This run uses the ASAP7 PDK with modified .lib files. The gates' delay, capacitance and power values were changed, so the results differ from those of the original ASAP7. The other PDK files (.lef, .gds, wire RC) are unchanged.

File: src/rtl/booth_multiplier.sv
// Sequential radix-2 Booth multiplier for signed operands.
// Each RUN cycle performs one Booth recode/add/shift step. The product is
// registered into RES when the last step completes, and done pulses for
// one cycle while in DONE.
//
// state | meaning
// IDLE  | waiting for start; RES holds the last product
// RUN   | one Booth step per cycle, r_size steps in total
// DONE  | done pulse; RES carries the new product
module booth_multiplier #(
  parameter int m_size   = 4,
  parameter int r_size   = 4,
  parameter int res_size = m_size + r_size
) (
  input  logic                       clk,
  input  logic                       rst,
  input  logic                       start,
  input  logic signed [m_size-1:0]   M,
  input  logic signed [r_size-1:0]   R,
  output logic                       busy,
  output logic                       done,
  output logic signed [res_size-1:0] RES
);

  localparam int cnt_w = $clog2(r_size + 1);

  typedef enum logic [1:0] {ST_IDLE, ST_RUN, ST_DONE} state_t;

  state_t              state_q, state_d;
  logic [m_size-1:0]   m_q, m_d;
  // The accumulator is one bit wider than M so that subtracting the most
  // negative multiplicand cannot overflow.
  logic [m_size:0]     a_q, a_d;
  logic [r_size-1:0]   q_q, q_d;
  logic                q1_q, q1_d;
  logic [cnt_w-1:0]    cnt_q, cnt_d;
  logic [res_size-1:0] res_q, res_d;
  logic                busy_q, busy_d;
  logic                done_q, done_d;

  logic [m_size:0]          m_ext;
  logic [m_size:0]          a_sum;
  logic [m_size+r_size+1:0] sh;

  // Next-state, datapath step and registered-output decode.
  always_comb begin
    state_d = state_q;
    m_d     = m_q;
    a_d     = a_q;
    q_d     = q_q;
    q1_d    = q1_q;
    cnt_d   = cnt_q;
    res_d   = res_q;
    m_ext   = {m_q[m_size-1], m_q};
    a_sum   = a_q;
    sh      = '0;

    case (state_q)
      ST_IDLE: begin
        if (start) begin
          m_d     = M;
          a_d     = '0;
          q_d     = R;
          q1_d    = 1'b0;
          cnt_d   = cnt_w'(r_size);
          state_d = ST_RUN;
        end
      end

      ST_RUN: begin
        case ({q_q[0], q1_q})
          2'b01:   a_sum = a_q + m_ext;
          2'b10:   a_sum = a_q - m_ext;
          default: a_sum = a_q;
        endcase
        // Arithmetic shift of {A, Q, q_1}: the A sign bit is replicated.
        sh    = {a_sum[m_size], a_sum, q_q};
        a_d   = sh[m_size+r_size+1:r_size+1];
        q_d   = sh[r_size:1];
        q1_d  = sh[0];
        cnt_d = cnt_q - cnt_w'(1);
        if (cnt_q == cnt_w'(1)) begin
          res_d   = sh[res_size:1];
          state_d = ST_DONE;
        end
      end

      ST_DONE: begin
        state_d = ST_IDLE;
      end

      default: begin
        state_d = ST_IDLE;
      end
    endcase
  end

  // Busy and done are registered from the state being entered.
  always_comb begin
    busy_d = (state_d == ST_RUN);
    done_d = (state_d == ST_DONE);
  end

  // State and datapath registers; reset aborts any operation in flight.
  always_ff @(posedge clk) begin
    if (rst) begin
      state_q <= ST_IDLE;
      m_q     <= '0;
      a_q     <= '0;
      q_q     <= '0;
      q1_q    <= 1'b0;
      cnt_q   <= '0;
      res_q   <= '0;
      busy_q  <= 1'b0;
      done_q  <= 1'b0;
    end else begin
      state_q <= state_d;
      m_q     <= m_d;
      a_q     <= a_d;
      q_q     <= q_d;
      q1_q    <= q1_d;
      cnt_q   <= cnt_d;
      res_q   <= res_d;
      busy_q  <= busy_d;
      done_q  <= done_d;
    end
  end

  assign busy = busy_q;
  assign done = done_q;
  assign RES  = res_q;

endmodule

File: config.mk
export PLATFORM = asap7
export DESIGN_NAME = booth_multiplier
export DESIGN_NICKNAME = d
export VERILOG_FILES = /design/src/rtl/booth_multiplier.sv
export SDC_FILE = /design/constraint.sdc
export NUM_CORES = 1
export LEC_CHECK = 0
export BUFFER_PORTS_ARGS = -buffer_cell BUFx2_ASAP7_75t_R
export CAP_MARGIN = 25
export CELL_PAD_IN_SITES_DETAIL_PLACEMENT = 1
export CELL_PAD_IN_SITES_GLOBAL_PLACEMENT = 2
export CORE_MARGIN = 1.5
export CORE_UTILIZATION = 40
export CORNER = TC
export CTS_CLUSTER_DIAMETER = 25
export DETAILED_ROUTE_END_ITERATION = 7
export PLACE_DENSITY_LB_ADDON = 0.3
export SLEW_MARGIN = 10
export SYNTH_ARGS = -nofsm -noshare
export SYNTH_HDL_FRONTEND = slang
export SYNTH_SLANG_ARGS = --single-unit
export TC_NLDM_LIB_FILES = /design/modified/asap7sc7p5t_AO_RVT_TT_nldm_211120.lib /design/modified/asap7sc7p5t_INVBUF_RVT_TT_nldm_220122.lib /design/modified/asap7sc7p5t_OA_RVT_TT_nldm_211120.lib /design/modified/asap7sc7p5t_SIMPLE_RVT_TT_nldm_211120.lib /design/modified/asap7sc7p5t_SEQ_RVT_TT_nldm_220123.lib
File: constraint.sdc
# times in ps, capacitances in fF
create_clock -name clk -period 849 [get_ports clk]
set_input_delay 42.45 -clock clk [delete_from_list [all_inputs] [get_ports clk]]
set_output_delay 42.45 -clock clk [all_outputs]
set_load 2 [all_outputs]
File: asap7_excerpts/config.mk
# From asap7/config.mk (excerpt)
# A value set with ?= is a default, which the design's own settings replace.
export DONT_USE_CELLS          = *x1p*_ASAP7* *xp*_ASAP7*
export DONT_USE_CELLS          += SDF* ICG*
export IO_PLACER_H             ?= M4
export IO_PLACER_V             ?= M5
export PLACE_DENSITY ?= 0.60
export MIN_ROUTING_LAYER       ?= M2
export MIN_CLK_ROUTING_LAYER   ?= M4
export MAX_ROUTING_LAYER       ?= M7
File: asap7_excerpts/tech.lef
# From asap7/lef/asap7_tech_1x_201209.lef (excerpt)
LAYER M1
  TYPE ROUTING ;
  DIRECTION VERTICAL ;
  PITCH 0.036 ;
  WIDTH 0.018 ;
END M1
LAYER M2
  TYPE ROUTING ;
  DIRECTION HORIZONTAL ;
  WIDTH 0.018 ;
  PITCH 0.045 0.036 ;
END M2
LAYER M3
  TYPE ROUTING ;
  DIRECTION VERTICAL ;
  PITCH 0.036 ;
  WIDTH 0.018 ;
END M3
LAYER M4
  TYPE ROUTING ;
  DIRECTION HORIZONTAL ;
  PITCH 0.048 ;
  WIDTH 0.024 ;
END M4
LAYER M5
  TYPE ROUTING ;
  DIRECTION VERTICAL ;
  PITCH 0.048 ;
  WIDTH 0.024 ;
END M5
LAYER M6
  TYPE ROUTING ;
  DIRECTION HORIZONTAL ;
  PITCH 0.064 ;
  WIDTH 0.032 ;
END M6
LAYER M7
  TYPE ROUTING ;
  DIRECTION VERTICAL ;
  PITCH 0.064 ;
  WIDTH 0.032 ;
  TYPE ROUTING ;
  DIRECTION VERTICAL ;
END M7
# From asap7/lef/asap7sc7p5t_28_R_1x_220121a.lef (excerpt)
SITE asap7sc7p5t
  CLASS CORE ;
  SIZE 0.054 BY 0.270 ;
END asap7sc7p5t
File: asap7_excerpts/setRC.tcl
# From asap7/setRC.tcl (excerpt)
# kohm/um and fF/um, for estimates until the routed wires are extracted.
set_layer_rc -layer M2 -resistance 4.62311E-02 -capacitance 1.84542E-01
set_layer_rc -layer M3 -resistance 3.63251E-02 -capacitance 1.53955E-01
set_layer_rc -layer M4 -resistance 2.03083E-02 -capacitance 1.89434E-01
set_layer_rc -layer M5 -resistance 1.93005E-02 -capacitance 1.71593E-01
set_layer_rc -layer M6 -resistance 1.18619E-02 -capacitance 1.76146E-01
set_layer_rc -layer M7 -resistance 1.25311E-02 -capacitance 1.47030E-01
set_wire_rc -signal -resistance 3.23151E-02 -capacitance 1.73323E-01
set_wire_rc -clock -resistance 5.13971E-02 -capacitance 1.44549E-01
File: asap7_excerpts/modified/cells.lib
/* modified .lib: these are not the original PDK's values */
/* Excerpt of the modified library that the flow read. It holds, for a selection of cell families,
   the type with the most instances after synthesis of the first run. Some cells of the worst setup
   path after synthesis of the first run are included. Delay tables are given for some arcs of that
   path, cut to the rows and columns near its slews and loads. Of an arc's conditions, only those
   that set its delay on the path are kept. Further tables are examples, with their first few index
   points only. All files have the units and conditions of the first. Everything else is left out.
   */
/* /design/modified/asap7sc7p5t_AO_RVT_TT_nldm_211120.lib (modified) */
library (asap7sc7p5t_AO_RVT_TT_nldm_211120) {
  delay_model : table_lookup;
  capacitive_load_unit (1,ff);
  leakage_power_unit : "1pW";
  time_unit : "1ps";
  voltage_unit : "1V";
  nom_voltage : 0.7;
  lu_table_template (delay_template_7x7_x1) {
    variable_1 : input_net_transition;
    variable_2 : total_output_net_capacitance;
  }
  cell (AO21x1_ASAP7_75t_R) {
    area : 0.08748;
    leakage_power () {
      value : 64.3065;
    }
    pin (Y) {
      direction : output;
      function : "(A1 * A2) + (B)";
      max_capacitance : 46.08;
      timing () {
        related_pin : "A1";
        timing_sense : positive_unate;
        timing_type : combinational;
        cell_fall (delay_template_7x7_x1) {
          index_1 ("20, 40");
          index_2 ("0.72, 1.44");
          values ( \
            "22.2288, 24.9861", \
            "27.2268, 30.078" \
          );
        }
      }
    }
    pin (A1) {
      direction : input;
      capacitance : 0.533784;
      rise_capacitance : 0.533784;
      fall_capacitance : 0.52558;
    }
    pin (A2) {
      direction : input;
      capacitance : 0.547219;
      rise_capacitance : 0.547219;
      fall_capacitance : 0.546826;
    }
    pin (B) {
      direction : input;
      capacitance : 0.547908;
      rise_capacitance : 0.54193;
      fall_capacitance : 0.547908;
    }
  }
}
/* /design/modified/asap7sc7p5t_INVBUF_RVT_TT_nldm_220122.lib (modified) */
library (asap7sc7p5t_INVBUF_RVT_TT_nldm_211120) {
  lu_table_template (delay_template_7x7_x1) {
    variable_1 : input_net_transition;
    variable_2 : total_output_net_capacitance;
  }
  power_lut_template (power_template_7x7_x1) {
    variable_1 : input_transition_time;
    variable_2 : total_output_net_capacitance;
  }
  cell (BUFx2_ASAP7_75t_R) {
    area : 0.0729;
    leakage_power () {
      value : 111.869;
    }
    pin (Y) {
      direction : output;
      function : "A";
      max_capacitance : 92.16;
      timing () {
        related_pin : "A";
        timing_sense : positive_unate;
        timing_type : combinational;
        cell_rise (delay_template_7x7_x1) {
          index_1 ("5, 10, 20, 40");
          index_2 ("1.44, 2.88, 5.76");
          values ( \
            "23.1378, 27.6678, 35.831", \
            "25.5666, 30.0015, 38.3142", \
            "29.9804, 34.4453, 42.5724", \
            "37.2993, 41.904, 50.1159" \
          );
        }
      }
      internal_power () {
        related_pin : "A";
        rise_power (power_template_7x7_x1) {
          index_1 ("5, 10, 20");
          index_2 ("1.44, 2.88");
          values ( \
            "0.182483, 0.191209", \
            "0.178655, 0.186657", \
            "0.170689, 0.175797" \
          );
        }
      }
    }
    pin (A) {
      direction : input;
      capacitance : 0.496879;
      rise_capacitance : 0.496879;
      fall_capacitance : 0.496834;
    }
  }
  cell (INVx1_ASAP7_75t_R) {
    area : 0.04374;
    leakage_power () {
      value : 45.0197;
    }
    pin (Y) {
      direction : output;
      function : "!A";
      max_capacitance : 46.08;
    }
    pin (A) {
      direction : input;
      capacitance : 0.644725;
      rise_capacitance : 0.644725;
      fall_capacitance : 0.644433;
    }
  }
  cell (INVx4_ASAP7_75t_R) {
    area : 0.08748;
    pin (Y) {
      direction : output;
      function : "!A";
      max_capacitance : 184.32;
      timing () {
        related_pin : "A";
        timing_sense : negative_unate;
        timing_type : combinational;
        cell_fall (delay_template_7x7_x1) {
          index_1 ("40, 80");
          index_2 ("2.88, 5.76");
          values ( \
            "15.6057, 21.4082", \
            "20.3155, 28.3468" \
          );
        }
      }
    }
    pin (A) {
      direction : input;
      capacitance : 2.42991;
      rise_capacitance : 2.42954;
      fall_capacitance : 2.42991;
    }
  }
}
/* /design/modified/asap7sc7p5t_OA_RVT_TT_nldm_211120.lib (modified) */
library (asap7sc7p5t_OA_RVT_TT_nldm_211120) {
  lu_table_template (delay_template_7x7_x1) {
    variable_1 : input_net_transition;
    variable_2 : total_output_net_capacitance;
  }
  cell (OA211x2_ASAP7_75t_R) {
    area : 0.11664;
    leakage_power () {
      value : 147.355;
    }
    pin (Y) {
      direction : output;
      function : "(A1 * B * C) + (A2 * B * C)";
      max_capacitance : 92.16;
      timing () {
        related_pin : "B";
        timing_sense : positive_unate;
        timing_type : combinational;
        when : "(A1 * !A2 * C)";
        cell_rise (delay_template_7x7_x1) {
          index_1 ("10, 20");
          index_2 ("1.44, 2.88");
          values ( \
            "29.8492, 34.2397", \
            "32.3845, 36.7729" \
          );
        }
      }
    }
    pin (A1) {
      direction : input;
      capacitance : 0.463687;
      rise_capacitance : 0.458967;
      fall_capacitance : 0.463687;
    }
    pin (A2) {
      direction : input;
      capacitance : 0.491063;
      rise_capacitance : 0.490818;
      fall_capacitance : 0.491063;
    }
    pin (B) {
      direction : input;
      capacitance : 0.374121;
      rise_capacitance : 0.374121;
      fall_capacitance : 0.368172;
    }
    pin (C) {
      direction : input;
      capacitance : 0.384231;
      rise_capacitance : 0.384231;
      fall_capacitance : 0.376063;
    }
  }
}
/* /design/modified/asap7sc7p5t_SIMPLE_RVT_TT_nldm_211120.lib (modified) */
library (asap7sc7p5t_SIMPLE_RVT_TT_nldm_211120) {
  lu_table_template (delay_template_7x7_x1) {
    variable_1 : input_net_transition;
    variable_2 : total_output_net_capacitance;
  }
  power_lut_template (power_template_7x7_x1) {
    variable_1 : input_transition_time;
    variable_2 : total_output_net_capacitance;
  }
  cell (AND2x2_ASAP7_75t_R) {
    area : 0.08748;
    leakage_power () {
      value : 64.408;
    }
    pin (Y) {
      direction : output;
      function : "(A * B)";
      max_capacitance : 92.16;
      timing () {
        related_pin : "B";
        timing_sense : positive_unate;
        timing_type : combinational;
        cell_fall (delay_template_7x7_x1) {
          index_1 ("5, 10, 20");
          index_2 ("1.44, 2.88");
          values ( \
            "25.6603, 29.8378", \
            "27.9422, 32.1428", \
            "32.9029, 37.0763" \
          );
        }
      }
    }
    pin (A) {
      direction : input;
      capacitance : 0.478493;
      rise_capacitance : 0.478493;
      fall_capacitance : 0.465402;
    }
    pin (B) {
      direction : input;
      capacitance : 0.521059;
      rise_capacitance : 0.520765;
      fall_capacitance : 0.521059;
    }
  }
  cell (FAx1_ASAP7_75t_R) {
    area : 0.20412;
    leakage_power () {
      value : 89.1194;
    }
    pin (CON) {
      direction : output;
      function : "(!A * !B) + (!A * !CI) + (!B * !CI)";
      max_capacitance : 46.08;
      timing () {
        related_pin : "B";
        timing_sense : negative_unate;
        timing_type : combinational;
        when : "(!A * CI)";
        cell_rise (delay_template_7x7_x1) {
          index_1 ("10, 20, 40");
          index_2 ("0.72, 1.44, 2.88");
          values ( \
            "28.642, 36.2237, 51.0706", \
            "32.7226, 40.3757, 55.2313", \
            "40.816, 48.6056, 63.4633" \
          );
        }
      }
    }
    pin (SN) {
      direction : output;
      function : "(A * B * !CI) + (A * !B * CI) + (!A * B * CI) + (!A * !B * !CI)";
      max_capacitance : 46.08;
    }
    pin (A) {
      direction : input;
      capacitance : 1.88177;
      rise_capacitance : 1.87799;
      fall_capacitance : 1.88177;
    }
    pin (B) {
      direction : input;
      capacitance : 2.05661;
      rise_capacitance : 2.05574;
      fall_capacitance : 2.05661;
    }
    pin (CI) {
      direction : input;
      capacitance : 1.53929;
      rise_capacitance : 1.53707;
      fall_capacitance : 1.53929;
    }
  }
  cell (NAND2x1_ASAP7_75t_R) {
    area : 0.08748;
    leakage_power () {
      value : 62.0401;
    }
    pin (Y) {
      direction : output;
      function : "(!A) + (!B)";
      max_capacitance : 46.08;
      timing () {
        related_pin : "A";
        timing_sense : negative_unate;
        timing_type : combinational;
        cell_rise (delay_template_7x7_x1) {
          index_1 ("20, 40");
          index_2 ("0.72, 1.44");
          values ( \
            "13.7031, 16.3164", \
            "18.5584, 22.0287" \
          );
        }
      }
      internal_power () {
        related_pin : "B";
        rise_power (power_template_7x7_x1) {
          index_1 ("5, 10, 20");
          index_2 ("0.72, 1.44");
          values ( \
            "0.226857, 0.235881", \
            "0.217932, 0.225003", \
            "0.209104, 0.214483" \
          );
        }
      }
    }
    pin (A) {
      direction : input;
      capacitance : 1.0892;
      rise_capacitance : 1.0892;
      fall_capacitance : 1.04937;
    }
    pin (B) {
      direction : input;
      capacitance : 1.08936;
      rise_capacitance : 1.08773;
      fall_capacitance : 1.08936;
    }
  }
  cell (NOR2x1_ASAP7_75t_R) {
    area : 0.08748;
    leakage_power () {
      value : 57.444;
    }
    pin (Y) {
      direction : output;
      function : "(!A * !B)";
      max_capacitance : 46.08;
      timing () {
        related_pin : "A";
        timing_sense : negative_unate;
        timing_type : combinational;
        cell_rise (delay_template_7x7_x1) {
          index_1 ("5, 10, 20");
          index_2 ("0.72, 1.44");
          values ( \
            "8.64141, 11.2537", \
            "10.0414, 12.6743", \
            "12.2642, 15.1939" \
          );
        }
      }
    }
    pin (A) {
      direction : input;
      capacitance : 0.791074;
      rise_capacitance : 0.761357;
      fall_capacitance : 0.791074;
    }
    pin (B) {
      direction : input;
      capacitance : 0.803572;
      rise_capacitance : 0.803572;
      fall_capacitance : 0.801621;
    }
  }
  cell (OR3x1_ASAP7_75t_R) {
    area : 0.08748;
    leakage_power () {
      value : 70.1384;
    }
    pin (Y) {
      direction : output;
      function : "(A) + (B) + (C)";
      max_capacitance : 46.08;
    }
    pin (A) {
      direction : input;
      capacitance : 0.556018;
      rise_capacitance : 0.556018;
      fall_capacitance : 0.554047;
    }
    pin (B) {
      direction : input;
      capacitance : 0.519878;
      rise_capacitance : 0.509238;
      fall_capacitance : 0.519878;
    }
    pin (C) {
      direction : input;
      capacitance : 0.520147;
      rise_capacitance : 0.508515;
      fall_capacitance : 0.520147;
    }
  }
  cell (OR4x1_ASAP7_75t_R) {
    area : 0.10206;
    pin (Y) {
      direction : output;
      function : "(A) + (B) + (C) + (D)";
      max_capacitance : 46.08;
      timing () {
        related_pin : "C";
        timing_sense : positive_unate;
        timing_type : combinational;
        cell_fall (delay_template_7x7_x1) {
          index_1 ("10, 20");
          index_2 ("0.72, 1.44, 2.88");
          values ( \
            "28.1368, 31.2305, 36.2517", \
            "29.6732, 32.7785, 37.7861" \
          );
        }
      }
    }
    pin (A) {
      direction : input;
      capacitance : 0.560404;
      rise_capacitance : 0.560404;
      fall_capacitance : 0.556948;
    }
    pin (B) {
      direction : input;
      capacitance : 0.518744;
      rise_capacitance : 0.50861;
      fall_capacitance : 0.518744;
    }
    pin (C) {
      direction : input;
      capacitance : 0.51491;
      rise_capacitance : 0.504807;
      fall_capacitance : 0.51491;
    }
    pin (D) {
      direction : input;
      capacitance : 0.533198;
      rise_capacitance : 0.521504;
      fall_capacitance : 0.533198;
    }
  }
  cell (XOR2x2_ASAP7_75t_R) {
    area : 0.16038;
    leakage_power () {
      value : 145.97;
    }
    pin (Y) {
      direction : output;
      function : "(A * !B) + (!A * B)";
      max_capacitance : 92.16;
      timing () {
        related_pin : "B";
        timing_sense : positive_unate;
        timing_type : combinational;
        when : "!A";
        cell_fall (delay_template_7x7_x1) {
          index_1 ("5, 10, 20, 40, 80");
          index_2 ("1.44, 2.88");
          values ( \
            "32.8954, 37.4266", \
            "34.5637, 39.0844", \
            "37.876, 42.4004", \
            "44.0005, 48.5396", \
            "53.5853, 58.3732" \
          );
        }
      }
      timing () {
        related_pin : "B";
        timing_sense : negative_unate;
        timing_type : combinational;
        when : "A";
        cell_fall (delay_template_7x7_x1) {
          index_1 ("5, 10, 20, 40, 80");
          index_2 ("1.44, 2.88");
          values ( \
            "33.2392, 36.9906", \
            "34.6863, 38.4289", \
            "37.3805, 41.1189", \
            "41.5414, 45.2799", \
            "47.2263, 51.0012" \
          );
        }
      }
    }
    pin (A) {
      direction : input;
      capacitance : 0.893212;
      rise_capacitance : 0.813973;
      fall_capacitance : 0.893212;
    }
    pin (B) {
      direction : input;
      capacitance : 0.94287;
      rise_capacitance : 0.94287;
      fall_capacitance : 0.935407;
    }
  }
}
/* /design/modified/asap7sc7p5t_SEQ_RVT_TT_nldm_220123.lib (modified) */
library (asap7sc7p5t_SEQ_RVT_TT_nldm_220123) {
  lu_table_template (delay_template_7x7) {
    variable_1 : input_net_transition;
    variable_2 : total_output_net_capacitance;
  }
  power_lut_template (passive_power_template_7x1) {
    variable_1 : input_transition_time;
  }
  cell (DFFHQNx1_ASAP7_75t_R) {
    area : 0.2916;
    leakage_power () {
      value : 130.95;
    }
    pin (QN) {
      direction : output;
      function : "IQN";
      max_capacitance : 46.08;
      timing () {
        related_pin : "CLK";
        timing_sense : non_unate;
        timing_type : rising_edge;
        cell_rise (delay_template_7x7) {
          index_1 ("5, 10");
          index_2 ("2.88, 5.76, 11.52");
          values ( \
            "68.6491, 83.9529, 111.133", \
            "70.642, 85.9436, 113.124" \
          );
        }
      }
    }
    pin (CLK) {
      direction : input;
      capacitance : 0.370294;
      rise_capacitance : 0.370084;
      fall_capacitance : 0.370294;
      internal_power () {
        when : "(!D * !QN)";
        fall_power (passive_power_template_7x1) {
          index_1 ("5, 10, 20");
          values ( \
            "0.923878, 0.918352, 0.908855" \
          );
        }
      }
    }
    pin (D) {
      direction : input;
      capacitance : 0.435881;
      rise_capacitance : 0.435881;
      fall_capacitance : 0.433451;
    }
    ff (IQN,IQNN) {
      clocked_on : "CLK";
      next_state : "!D";
    }
  }
}
Results with the modified .lib:
## After elaboration in Yosys (flattened, before gate mapping)

Cells that the tools add are included.

| word-level totals | value |
|---|---|
| register bits after elaboration | 29 |
| output and inout bits | 10 |
| logic and storage cells | 36 |

| operators by class | value |
|---|---|
| $add $sub $neg | 3 |
| eq/ne operators | 7 |
| muxes and demuxes | 12 |
| reduce and logical (&&, ||, !) cells | 5 |

Operator list:

| kind | count |
|---|---|
| case mux 5 bit (2 select lines) | 2 |
| case mux 4 bit (2 select lines) | 1 |
| equality test 2 x 1 -> 1 bit (second input constant) | 3 |
| case mux 3 bit (2 select lines) | 1 |
| AND reduction 2 bit | 3 |
| adder 5 bit | 1 |
| two-way mux 5 bit | 1 |
| subtractor 5 bit | 1 |
| equality test 2 bit (second input constant) | 2 |
| two-way mux 2 bit | 2 |
| two-way mux 4 bit | 1 |
| case mux 2 bit (2 select lines) | 1 |
| equality test 3 x 1 -> 1 bit (second input constant) | 1 |
| two-way mux 3 bit | 1 |
| subtractor 3 x 1 -> 3 bit (second input constant) | 1 |
| zero test 2 bit | 1 |
| inequality test 2 bit (second input constant) | 1 |
| case mux 1 bit (2 select lines) | 1 |
| nonzero test 2 bit | 1 |
| two-way mux 1 bit | 1 |

## Logic depth before layout (Yosys ltp)

Gate-level depths: netlist of the first run.

| logic depth | value |
|---|---|
| depth after elaboration | 4 |
| gate-level depth with buffers | 13 |
| gate-level depth less buffers | 12 |

## Worst setup path before layout of the first run

OpenSTA, ideal clock, no wires.

| timing path | value |
|---|---|
| path type | reg-to-reg |
| start | register q_q[0] |
| end | register res_q[6] (netlist: RES[6]) |
| library setup time | 20.7 ps |
| data arrival time | 451.6 ps |
| data required time | 828.3 ps |
| setup slack | 376.7 ps |
| stages on the path, launching flop included | 14 |
| path buffers | 1 |
| period minus slack after synthesis | 472.3 ps |
| cells stage by stage | DFFHQNx1 -> INVx4 -> AO21x1 -> XOR2x2 -> FAx1 -> INVx3 -> FAx1 -> XOR2x2 -> OR4x1 -> AND2x2 -> XNOR2x1 -> NAND2x1 -> OA211x2 -> BUFx2 |

| between the ends | value |
|---|---|
| cells in the longest elaborated chain, start to end | 2 |

RTL lines:

| item | line | RTL |
|---|---|---|
| start: declaration | 34 | `logic [r_size-1:0] q_q, q_d;` |
| start signal: assignment | 120 | `q_q <= q_d;` |
| equality test 2 bit or equality test 2 x 1 -> 1 bit (tied branches) | 71 | `case ({q_q[0], q1_q})` |
| case mux 5 bit (2 select lines) * | 71 |  |
| end signal: assignment | 123 | `res_q <= res_d;` |
| end: declaration | 37 | `logic [res_size-1:0] res_q, res_d;` |

Mark *: on every way between the ends. The rest lies on a longest branch, timed or not.
A chain may end at the register's enable or synchronous reset.

## Worst setup path in the final report of the first run

| timing path | value |
|---|---|
| start | register q_q[0] |
| end | register a_q[2] |

| between the ends | value |
|---|---|
| cells in the longest elaborated chain, start to end | 3 |

RTL lines:

| item | line | RTL |
|---|---|---|
| equality test 2 bit or equality test 2 x 1 -> 1 bit (tied branches) | 71 |  |
| case mux 5 bit (2 select lines) * | 71 |  |
| case mux 5 bit (2 select lines) * | 58 | `case (state_q)` |
| end signal: assignment | 109 | `a_q <= '0;` |
| end signal: assignment | 119 | `a_q <= a_d;` |
| end: declaration | 33 | `logic [m_size:0] a_q, a_d;` |

Marks and branches as above.

## Cells and area after synthesis of the first run, for the excerpt's cell types

Instances and area:

| library cell | count | total area (um2) |
|---|---|---|
| DFFHQNx1 | 26 | 7.582 |
| INVx1 | 23 | 1.006 |
| BUFx2 | 16 | 1.166 |
| NAND2x1 | 14 | 1.225 |
| AND2x2 | 13 | 1.137 |
| OA211x2 | 10 | 1.166 |
| AO21x1 | 9 | 0.787 |
| XOR2x2 | 4 | 0.642 |
| NOR2x1 | 4 | 0.350 |
| OR3x1 | 4 | 0.350 |
| FAx1 | 2 | 0.408 |
| OR4x1 | 1 | 0.102 |
| INVx4 | 1 | 0.087 |
| other types (21) | 50 | 6.240 |
| all cells | 177 | 22.249 |

## Worst setup path after synthesis of the first run, arc by arc

OpenSTA, ideal clock, no wires.

| launch | value |
|---|---|
| path type | reg-to-reg |
| clock arrival at the launching flip-flop | 0.0 ps |

Arc by arc:

| library cell | pins | edges | slew at the input (ps) | fanout | load (fF) | cell delay (ps) | arrival at the output (ps) |
|---|---|---|---|---|---|---|---|
| DFFHQNx1 | CLK -> QN | rise -> rise | 0.0 | 4 | 4.27 | 74.1 | 74.1 |
| INVx4 | A -> Y | rise -> fall | 55.9 | 7 | 4.14 | 20.4 | 94.5 |
| AO21x1 | A1 -> Y | fall -> fall | 23.1 | 1 | 0.94 | 23.8 | 118.3 |
| XOR2x2 | B -> Y | fall -> fall | 11.0 | 1 | 2.06 | 36.8 | 155.1 |
| FAx1 | B -> CON | fall -> rise | 18.5 | 1 | 1.84 | 43.8 | 198.9 |
| INVx3 | A -> Y | rise -> fall | 71.8 | 2 | 2.70 | 21.6 | 220.6 |
| FAx1 | CI -> CON | fall -> rise | 25.1 | 1 | 0.94 | 34.5 | 255.1 |
| XOR2x2 | B -> Y | rise -> fall | 55.8 | 2 | 1.70 | 44.5 | 299.6 |
| OR4x1 | C -> Y | fall -> fall | 16.5 | 1 | 0.52 | 28.3 | 327.9 |
| AND2x2 | B -> Y | fall -> fall | 9.6 | 1 | 1.47 | 27.9 | 355.7 |
| XNOR2x1 | B -> Y | fall -> fall | 13.7 | 2 | 2.07 | 31.0 | 386.7 |
| NAND2x1 | A -> Y | fall -> rise | 27.4 | 1 | 0.37 | 14.1 | 400.8 |
| OA211x2 | B -> Y | rise -> rise | 13.1 | 1 | 0.50 | 27.8 | 428.6 |
| BUFx2 | A -> Y | rise -> rise | 11.3 | 1 | 0.44 | 23.0 | 451.6 |

| end of the path | value |
|---|---|
| data arrival time | 451.6 ps |
| data required time | 828.3 ps |
| setup slack | 376.7 ps |

Results with the modified .lib:
==> results of run 1 <==
worst paths after layout:
check	from	end	slack, ps	cells past startpoint
hold reg to reg	RES[4]$_SDFFE_PP0P_	RES[4]$_SDFFE_PP0P_	62	1
setup reg to reg	q_q[0]$_SDFFE_PP0P_	a_q[2]$_SDFFE_PP0P_	364	12
setup / recovery	q_q[0]$_SDFFE_PP0P_	a_q[2]$_SDFFE_PP0P_	364	12
hold / removal	M[0]	m_q[0]$_SDFFE_PP0P_	20	3
cells in the mapped netlist, drive strengths merged:
cell type / number
OAI21: 2
XNOR2: 3
AO221: 3
AO21: 9
OR2: 1
MAJ: 1
OA211: 10
OA21: 6
AND3: 10
XOR2: 4
BUF: 17
AOI22: 2
OAI22: 3
AOI21: 4
OR3: 6
NAND2: 14
AND5: 2
INV: 25
AO22: 1
NOR2: 4
AOI211: 2
OA31: 2
FA: 2
OR4: 1
NAND3: 2
DFFHQN: 26
AO32: 1
AND2: 14
cells by family (layout without fill, tap and decap cells):
group	count (synthesis)	in the layout	share of synthesized area
AOI/OAI and AO/OA	45	45	0.246
xor gates and xnor gates	7	7	0.0511
adders and majority gates	3	3	0.0242
buffers and inverters	42	55	0.111
DFF	26	26	0.341
and+or+nand+nor	54	54	0.226
sequential cells by signal, indices dropped and copies added (netlist names):
name and flops:
m_q 4, q_q 4, busy 1, done 1, q1_q 1, cnt_q 3
RES 8, a_q 4
power by group:
part,total [mW],switching [mW],internal [mW]
Sequential,0.0662,0.00295,0.0633
Combinational,0.0354,0.0146,0.0207
Clock,0.0143,0.0100,0.00429
critical path: stages (launching register included):
cell      delay, ps
DFFHQNx1         94
INVx4            24
AO21x1           25
XOR2x2           38
FAx1             45
INVx3            23
FAx1             37
XOR2x2           45
OR4x1            29
AND2x2           28
XNOR2x1          32
OAI22x1          17
AND2x2           33
routing by layer:
layer / share of wire / GRT usage / up-vias
M7: 0 / 0 / -
M1: - / - / 609
M2: 0.40 / 0.0980 / 829
M4: 0.044 / 0.0128 / 20
M6: 0 / 0 / 0
M5: 0.047 / 0.0189 / 0
M3: 0.51 / 0.109 / 55
what timing repair did:
| action | in CTS | in global routing |
|---|---|---|
| hold endpoints to repair | 2 | 3 |
| gates resized for setup | 0 | 0 |
| hold buffers | 3 | 3 |
| endpoints found under the setup margin | 0 | 0 |
layout make-up:
| type | count | area (um2) | share of cell area |
|---|---|---|---|
| Multi-Input combinational cell | 109 | 12.2 | 0.494 |
| Clock buffer | 3 | 0.219 | 0.00886 |
| Timing Repair Buffer | 26 | 1.90 | 0.0768 |
| Sequential cell | 26 | 7.58 | 0.307 |
| Tap cell | 54 | 1.57 | 0.0638 |
| Inverter | 25 | 1.17 | 0.0473 |
| Clock inverter | 1 | 0.0583 | 0.00236 |
==> results.yml, run 1 <==
outcome:
  outcome: "completed"
placed_design:
  port_buffers: 20
  place_ws_ps: 370
  gp_congestion: 0.509
  place_area_um2: 24.0
  dp.cells: 234
  post-dp-hpwl_um: 337
layout:
  final_area_um2: 24.7
  drive_gt1_frac: 0.395
  nNetsFinal: 204
  fin_cells: 244
  fillers: 368
  syn2layout_area_growth_pct: 10.9
  final_cell_mix: "BUFx2 (29), DFFHQNx1 (26), INVx1 (23)"
  final_common_cell: "BUFx2"
  fin_util: 0.458
  diodes: 0
route:
  first_iter_violations: 28
  wl_per_cell_um: 1.76
  antenna_left: 0
  via_per_inst: 6.20
  routed_wl_um: 430
  route.m3.wl_um: 218
  remaining_drc_errors: 0
  dr.pass1.iters: 3
  via_count: 1513
  dr_wl_m4_um: 19
  m2_length_um: 172
clock_tree:
  cts_tree: "done"
  clkLatencyLatePin_ps: 68
  cts_sinks: 26
  numCtsBuffers: 3
  clkSlewWorstSetupHoldPaths_ps: 54
  cts_buffer_depth: 2
  cts-htree-levels: 1
  root_buffer: "BUFx2"
  postCtsSetupBuffers: 0
hold_path:
  hold_class: "in -> reg"
setup_path:
  cp.required_ps: 904
  endpoint_kind: "flip-flop"
  arrival_ps: 540
  critPathLaunchType: "flip-flop"
  cp_max_fo: 7
  worstSetupPathType: "reg -> reg"
floorplanning:
  die_height_um: 10.5
  num_rows: 27
  initial_core_util: 0.413
  dieArea_um2: 109
  num_io_pins: 21
  core_area_um2: 53.9
  dieWidth_um: 10.5
timing:
  worst_pin_slew_ps: 137
  period_minus_slack_ps: 485
  finClkSkew_ps: 5.21
  fin_ws_ps: 364
  slew_headroom: 0.572
  hold_viol_final: 0
  slew_viol_final: 0
  timing.setup.tns_ps: 0
  setup_viol: 0
  rsz0062_at_grt: "no"
  max_freq_ghz: 2.06
  final.period_utilization: 0.572
  hold_ws_ps: 19.5
power:
  powerDensity_nw_per_um2: 4700
  total_power_uw: 116
  power_leakage_nw: 13.7
  peakVddDrop_uv: 843
yosys:
  synth_area_leaders: "DFFHQNx1 (34%), NAND2x1 (5.5%), BUFx2 (5.2%), OA211x2 (5.2%), AND2x2 (5.1%)"
  synth.yosys.warnings: 1
  avgSynthCellArea_um2: 0.126
  synth_top_cell_area_share: 0.341
  syn-num-nets: 190
  synth_cell_types: 34
  ys_ff_latch: 26
  netlist_area_um2: 22.2
  yosysTopAreaCell: "DFFHQNx1"
  synthCells: 177
  synth_seq_area_share: 0.341
grt:
  globalRouteOverflowTotal: 0
  grt_pass1_vias: 1538
  grt_pass1_wl_um: 701
  grtUsageTotal: 0.0496
  grt_max_degree: 19
job:
  drv_cap: 0
(Power assumes the default switching activity.)
==> run 2, diff against run 1 <==
--- a/config.mk
+++ b/config.mk
@@ -10,7 +10,7 @@
 export CELL_PAD_IN_SITES_DETAIL_PLACEMENT = 1
 export CELL_PAD_IN_SITES_GLOBAL_PLACEMENT = 2
 export CORE_MARGIN = 1.5
-export CORE_UTILIZATION = 40
+export CORE_UTILIZATION = 37
 export CORNER = TC
 export CTS_CLUSTER_DIAMETER = 25
 export DETAILED_ROUTE_END_ITERATION = 7
==> constraint.sdc (replaced) <==
# times in ps, capacitances in fF
create_clock -name clk -period 490 [get_ports clk]
set_input_delay 24.5 -clock clk [delete_from_list [all_inputs] [get_ports clk]]
set_output_delay 24.5 -clock clk [all_outputs]
set_load 2 [all_outputs]
Results with the modified .lib:
==> run 2 against run 1 <==
  * Utilization shrank 2.8 points
  * Highest routed layer unchanged
  * Wire length shrank 0.70%
  * Worst setup slack lost 340 ps
  * Total power grew 74%
  * Clock skew grew 1.6 ps
==> results.yml, run 2 (synthesis results as in run 1) <==
layout:
  final_cell_mix: "BUFx2 (31), DFFHQNx1 (26), INVx1 (23)"
  regArea_um2: 7.58
  syn2layout_area_growth_pct: 12.6
  largest_reg_flops: 8
  final_area_um2: 25.1
  nNetsFinal: 208
  diodes: 0
  drive_gt1_frac: 0.407
  multi_input_area_um2: 12.2
  fillers: 381
  final_common_cell: "BUFx2"
route:
  dr.pass1.iters: 6
  antenna_left: 0
  via_per_inst: 6.07
  wl_per_cell_um: 1.71
  first_iter_violations: 41
  remaining_drc_errors: 0
  via_count: 1517
  routed_wl_um: 427
setup_path:
  cpLargestDelayFamily: "XOR/XNOR gates"
  reg2reg_slack_ps: 24
  r2r_end: "a_q[2]$_SDFFE_PP0P_"
  critical_path_depth: 12
  endpoint_kind: "flip-flop"
  worstSetupEndpoint: "a_q[2]$_SDFFE_PP0P_"
  cp.required_ps: 547
  slowest_stage: "DFFHQNx1"
  critPathLaunchType: "flip-flop"
  worstSetupPathType: "reg -> reg"
  arrival_ps: 523
  critical_path.max_stage_delay_ps: 94
  crit_start: "q_q[0]$_SDFFE_PP0P_"
  critPathBufInv: 2
  r2r_start: "q_q[0]$_SDFFE_PP0P_"
  cp_max_fo: 4
  path_cells: "INVx4 -> AO21x1 -> XOR2x2 -> FAx1 -> INVx3 -> FAx1 -> XOR2x2 -> OR4x1 -> AND2x2 -> XNOR2x1 -> OAI22x1 -> AND2x2"
  rr_worst_depth: 12
clock_tree:
  root_buffer: "BUFx2"
  cts_buffer_depth: 2
  cts_resized: 0
  cts-htree-levels: 1
  numCtsBuffers: 3
  clkLatencyLatePin_ps: 68
  cts_sinks: 26
  clkSlewWorstSetupHoldPaths_ps: 57
  cts_tree: "done"
timing:
  worst_pin_slew_ps: 139
  slew_headroom: 0.565
  setup_viol: 0
  period_minus_slack_ps: 466
  hold_ws_ps: 4.39
  timing.setup.tns_ps: 0
  final.period_utilization: 0.950
  rsz0062_at_grt: "no"
  hold_viol_final: 0
  max_freq_ghz: 2.15
  finClkSkew_ps: 6.76
  slew_viol_final: 0
floorplanning:
  initial_core_util: 0.381
  dieArea_um2: 116
  core_area_um2: 58.4
  num_rows: 28
  die_height_um: 10.8
  dieWidth_um: 10.8
  num_io_pins: 21
grt:
  grt_pass1_vias: 1603
  grtUsageTotal: 0.0478
  globalRouteOverflowTotal: 0
  grt_max_degree: 19
  grt_pass1_wl_um: 711
power:
  power_leakage_nw: 14.1
  powerDensity_nw_per_um2: 8050
  peakVddDrop_uv: 1220
placed_design:
  port_buffers: 20
  post-dp-hpwl_um: 333
  place_area_um2: 24.2
  gp_congestion: 0.509
hold_path:
  hold_class: "in -> reg"
  min-delay-start: "rst"
outcome:
  outcome: "completed"
job:
  drv_cap: 0
run 2: area by class of cell:
class | count | area share
Multi-Input combinational cell | 109 | 0.486
Clock buffer | 3 | 0.00873
Timing Repair Buffer | 30 | 0.0884
Sequential cell | 26 | 0.303
Clock inverter | 1 | 0.00233
Inverter | 25 | 0.0465
Tap cell | 56 | 0.0652
run 2: where the power goes:
group / leakage, nW / switching [mW] / internal [mW]
Combinational: 10.6 / 0.0255 / 0.0366
Clock: 0.213 / 0.0176 / 0.00744
Sequential: 3.30 / 0.00488 / 0.110
Total: 14.1 / 0.0480 / 0.154
run 2: worst min-delay path by stage:
stage | end | slack, ps | depth (start not counted)
floorplan | q_q[3]$_SDFFE_PP0P_ | 29 | 2
global placement | q_q[3]$_SDFFE_PP0P_ | 54 | 3
detailed placement | q_q[3]$_SDFFE_PP0P_ | 54 | 3
CTS | m_q[0]$_SDFFE_PP0P_ | 1 | 3
global route | RES[4]$_SDFFE_PP0P_ | 5 | 3
finish | RES[4]$_SDFFE_PP0P_ | 4 | 3
run 2: layer usage:
| layer | track usage | routed length [um] | share of wire |
|---|---|---|---|
| M2 | 0.0995 | 173 | 0.41 |
| M7 | 0 | 0 | 0 |
| M6 | 0 | 0 | 0 |
| M3 | 0.102 | 214 | 0.50 |
| M5 | 0.0144 | 17 | 0.040 |
| M4 | 0.0146 | 21 | 0.049 |
run 2: per-stage QoR:
stage,utilization,std cells,total power [mW],setup WS (ps)
floorplan,-,177,0.175,17.7
global placement,0.415,238,0.179,33.9
detailed placement,0.415,238,0.180,25.6
CTS,0.428,249,0.202,23.5
global route,0.429,250,0.206,7.25
finish,0.429,250,0.202,24.4
run 2: worst min-delay path: stages:
cell and delay [ps]:
BUFx2 18, BUFx2 42, AOI211x1 15
run 2: what timing repair did:
item / CTS / global route
hold buffers: 7 / 1
setup buffers: 0 / 0
endpoints found under the hold margin: 8 / 1
==> run 3, diff against run 2 <==
--- a/config.mk
+++ b/config.mk
@@ -12,9 +12,11 @@
 export CORE_MARGIN = 1.5
 export CORE_UTILIZATION = 37
 export CORNER = TC
+export CTS_BUF_LIST = BUFx4_ASAP7_75t_R BUFx8_ASAP7_75t_R BUFx16f_ASAP7_75t_R
 export CTS_CLUSTER_DIAMETER = 25
 export DETAILED_ROUTE_END_ITERATION = 7
 export PLACE_DENSITY_LB_ADDON = 0.3
+export SKIP_CTS_REPAIR_TIMING = 1
 export SLEW_MARGIN = 10
 export SYNTH_ARGS = -nofsm -noshare
 export SYNTH_HDL_FRONTEND = slang
Results with the modified .lib:
==> run 3 against run 2 <==
  * Sequential power hardly changed
  * Sequential share of layout area decreased by 0.11 points
  * Largest power group unchanged
  * Clock-buffer cell count is the same
  * Cell count stayed put
  * Critical endpoint unchanged
  * Cell area increased by 0.35%
  * Wire length grew 0.47%
  * Clock power grew 20%
  * Largest cell class unchanged
  * Utilization is 0.15 points higher
  * Fmax rose by 0.77%
  * Non-clock buffer count unchanged
  * Global-route usage did not move
==> results.yml, run 3 (synthesis results as in run 1) <==
setup_path:
  r2r_end: "a_q[2]$_SDFFE_PP0P_"
  cp_max_fo: 4
  r2r_start: "q_q[0]$_SDFFE_PP0P_"
  endpoint_kind: "flip-flop"
  reg2reg_slack_ps: 28
  critPathLaunchType: "flip-flop"
  arrival_ps: 525
  worstSetupPathType: "reg -> reg"
  rr_worst_depth: 12
  crit_start: "q_q[0]$_SDFFE_PP0P_"
  cp.required_ps: 553
  worstSetupEndpoint: "a_q[2]$_SDFFE_PP0P_"
layout:
  fillers: 382
  largest_reg_flops: 8
  nNetsFinal: 208
  final_common_cell: "BUFx2"
  diodes: 0
  regArea_um2: 7.58
  drive_gt1_frac: 0.407
  syn2layout_area_growth_pct: 13.0
  final_cell_mix: "BUFx2 (28), DFFHQNx1 (26), INVx1 (23)"
  multi_input_area_um2: 12.2
  fin_util: 0.431
floorplanning:
  core_area_um2: 58.4
  num_rows: 28
  initial_core_util: 0.381
  num_io_pins: 21
  die_height_um: 10.8
  dieWidth_um: 10.8
  dieArea_um2: 116
job:
  drv_cap: 0
clock_tree:
  numCtsBuffers: 3
  cts_sinks: 26
  clkLatencyLatePin_ps: 74
  cts_tree: "done"
  cts-htree-levels: 1
  cts_buffer_depth: 2
  root_buffer: "BUFx4"
  clkSlewWorstSetupHoldPaths_ps: 36
placed_design:
  port_buffers: 20
  post-dp-hpwl_um: 333
  gp_congestion: 0.509
power:
  peakVddDrop_uv: 1360
  power_leakage_nw: 14.2
  powerDensity_nw_per_um2: 8220
hold_path:
  min-delay-start: "rst"
  hold_class: "in -> reg"
outcome:
  outcome: "completed"
grt:
  grtUsageTotal: 0.0478
  grt_pass1_vias: 1553
  grt_pass1_wl_um: 705
  globalRouteOverflowTotal: 0
  grt_max_degree: 19
timing:
  period_minus_slack_ps: 462
  finClkSkew_ps: 3.78
  rsz0062_at_grt: "no"
  hold_viol_final: 0
  slew_viol_final: 0
  max_freq_ghz: 2.16
  worst_pin_slew_ps: 140
  timing.setup.tns_ps: 0
  setup_viol: 0
  slew_headroom: 0.564
  final.period_utilization: 0.943
route:
  first_iter_violations: 47
  wl_per_cell_um: 1.72
  via_count: 1502
  dr.pass1.iters: 2
  routed_wl_um: 429
  route.m3.wl_um: 215
  m2_length_um: 177
  antenna_left: 0
  remaining_drc_errors: 0
  via_per_inst: 6.01
  dr_wl_m4_um: 17
==> run 3: changes by cell type in the layout (fill, tap and decap cells not counted) <==
cell	delta
BUFx4	+3
BUFx2	-3
==> run 3: final cells by class <==
class / instances / area share
Inverter: 25 / 0.0464
Timing Repair Buffer: 30 / 0.0881
Clock buffer: 3 / 0.0122
Multi-Input combinational cell: 109 / 0.485
Clock inverter: 1 / 0.00232
Sequential cell: 26 / 0.301
Tap cell: 56 / 0.0649
==> run 3: worst max-delay path, stage by stage, from the launching register on <==
cell	delay, ps
DFFHQNx1	89
INVx4	14
AO21x1	22
XOR2x2	37
FAx1	45
INVx3	22
FAx1	35
XOR2x2	45
OR4x1	29
AND2x2	28
XNOR2x1	32
OAI22x1	17
AND2x2	33
==> run 3: power breakdown <==
group / internal [mW] / total [mW] / switching (mW)
Sequential: 0.110 / 0.115 / 0.00489
Combinational: 0.0365 / 0.0620 / 0.0254
Clock: 0.0124 / 0.0302 / 0.0178
Total: 0.159 / 0.207 / 0.0481
==> run 3: how the worst min path moves through the flow <==
stage,depth (start not counted),slack [ps],endpoint
6_report,3,4,RES[4]$_SDFFE_PP0P_
5_1_grt,3,4,RES[4]$_SDFFE_PP0P_
4_1_cts,3,-32,q_q[3]$_SDFFE_PP0P_
3_5_place_dp,3,54,q_q[3]$_SDFFE_PP0P_
3_3_place_gp,3,54,q_q[3]$_SDFFE_PP0P_
2_1_floorplan,2,29,q_q[3]$_SDFFE_PP0P_
==> run 3: routing by layer <==
| layer | part of all wire | track usage |
|---|---|---|
| M2 | 0.41 | 0.100 |
| M3 | 0.50 | 0.100 |
| M4 | 0.040 | 0.0139 |
| M5 | 0.042 | 0.0166 |
| M6 | 0 | 0 |
| M7 | 0 | 0 |
==> run 3: per-stage QoR <==
step | hold WS, ps | worst slack [ps] | cells | power [mW] | cell area, um2
after floorplan | 28.8 | 17.7 | 177 | 0.175 | 22.2
after global placement | 54.1 | 33.9 | 238 | 0.179 | 24.2
after detailed placement | 54.1 | 25.6 | 238 | 0.180 | 24.2
after CTS | -32.2 | 27.0 | 242 | 0.206 | 24.6
after global routing | 4.32 | 11.3 | 250 | 0.212 | 25.2
final | 3.77 | 28.0 | 250 | 0.207 | 25.2
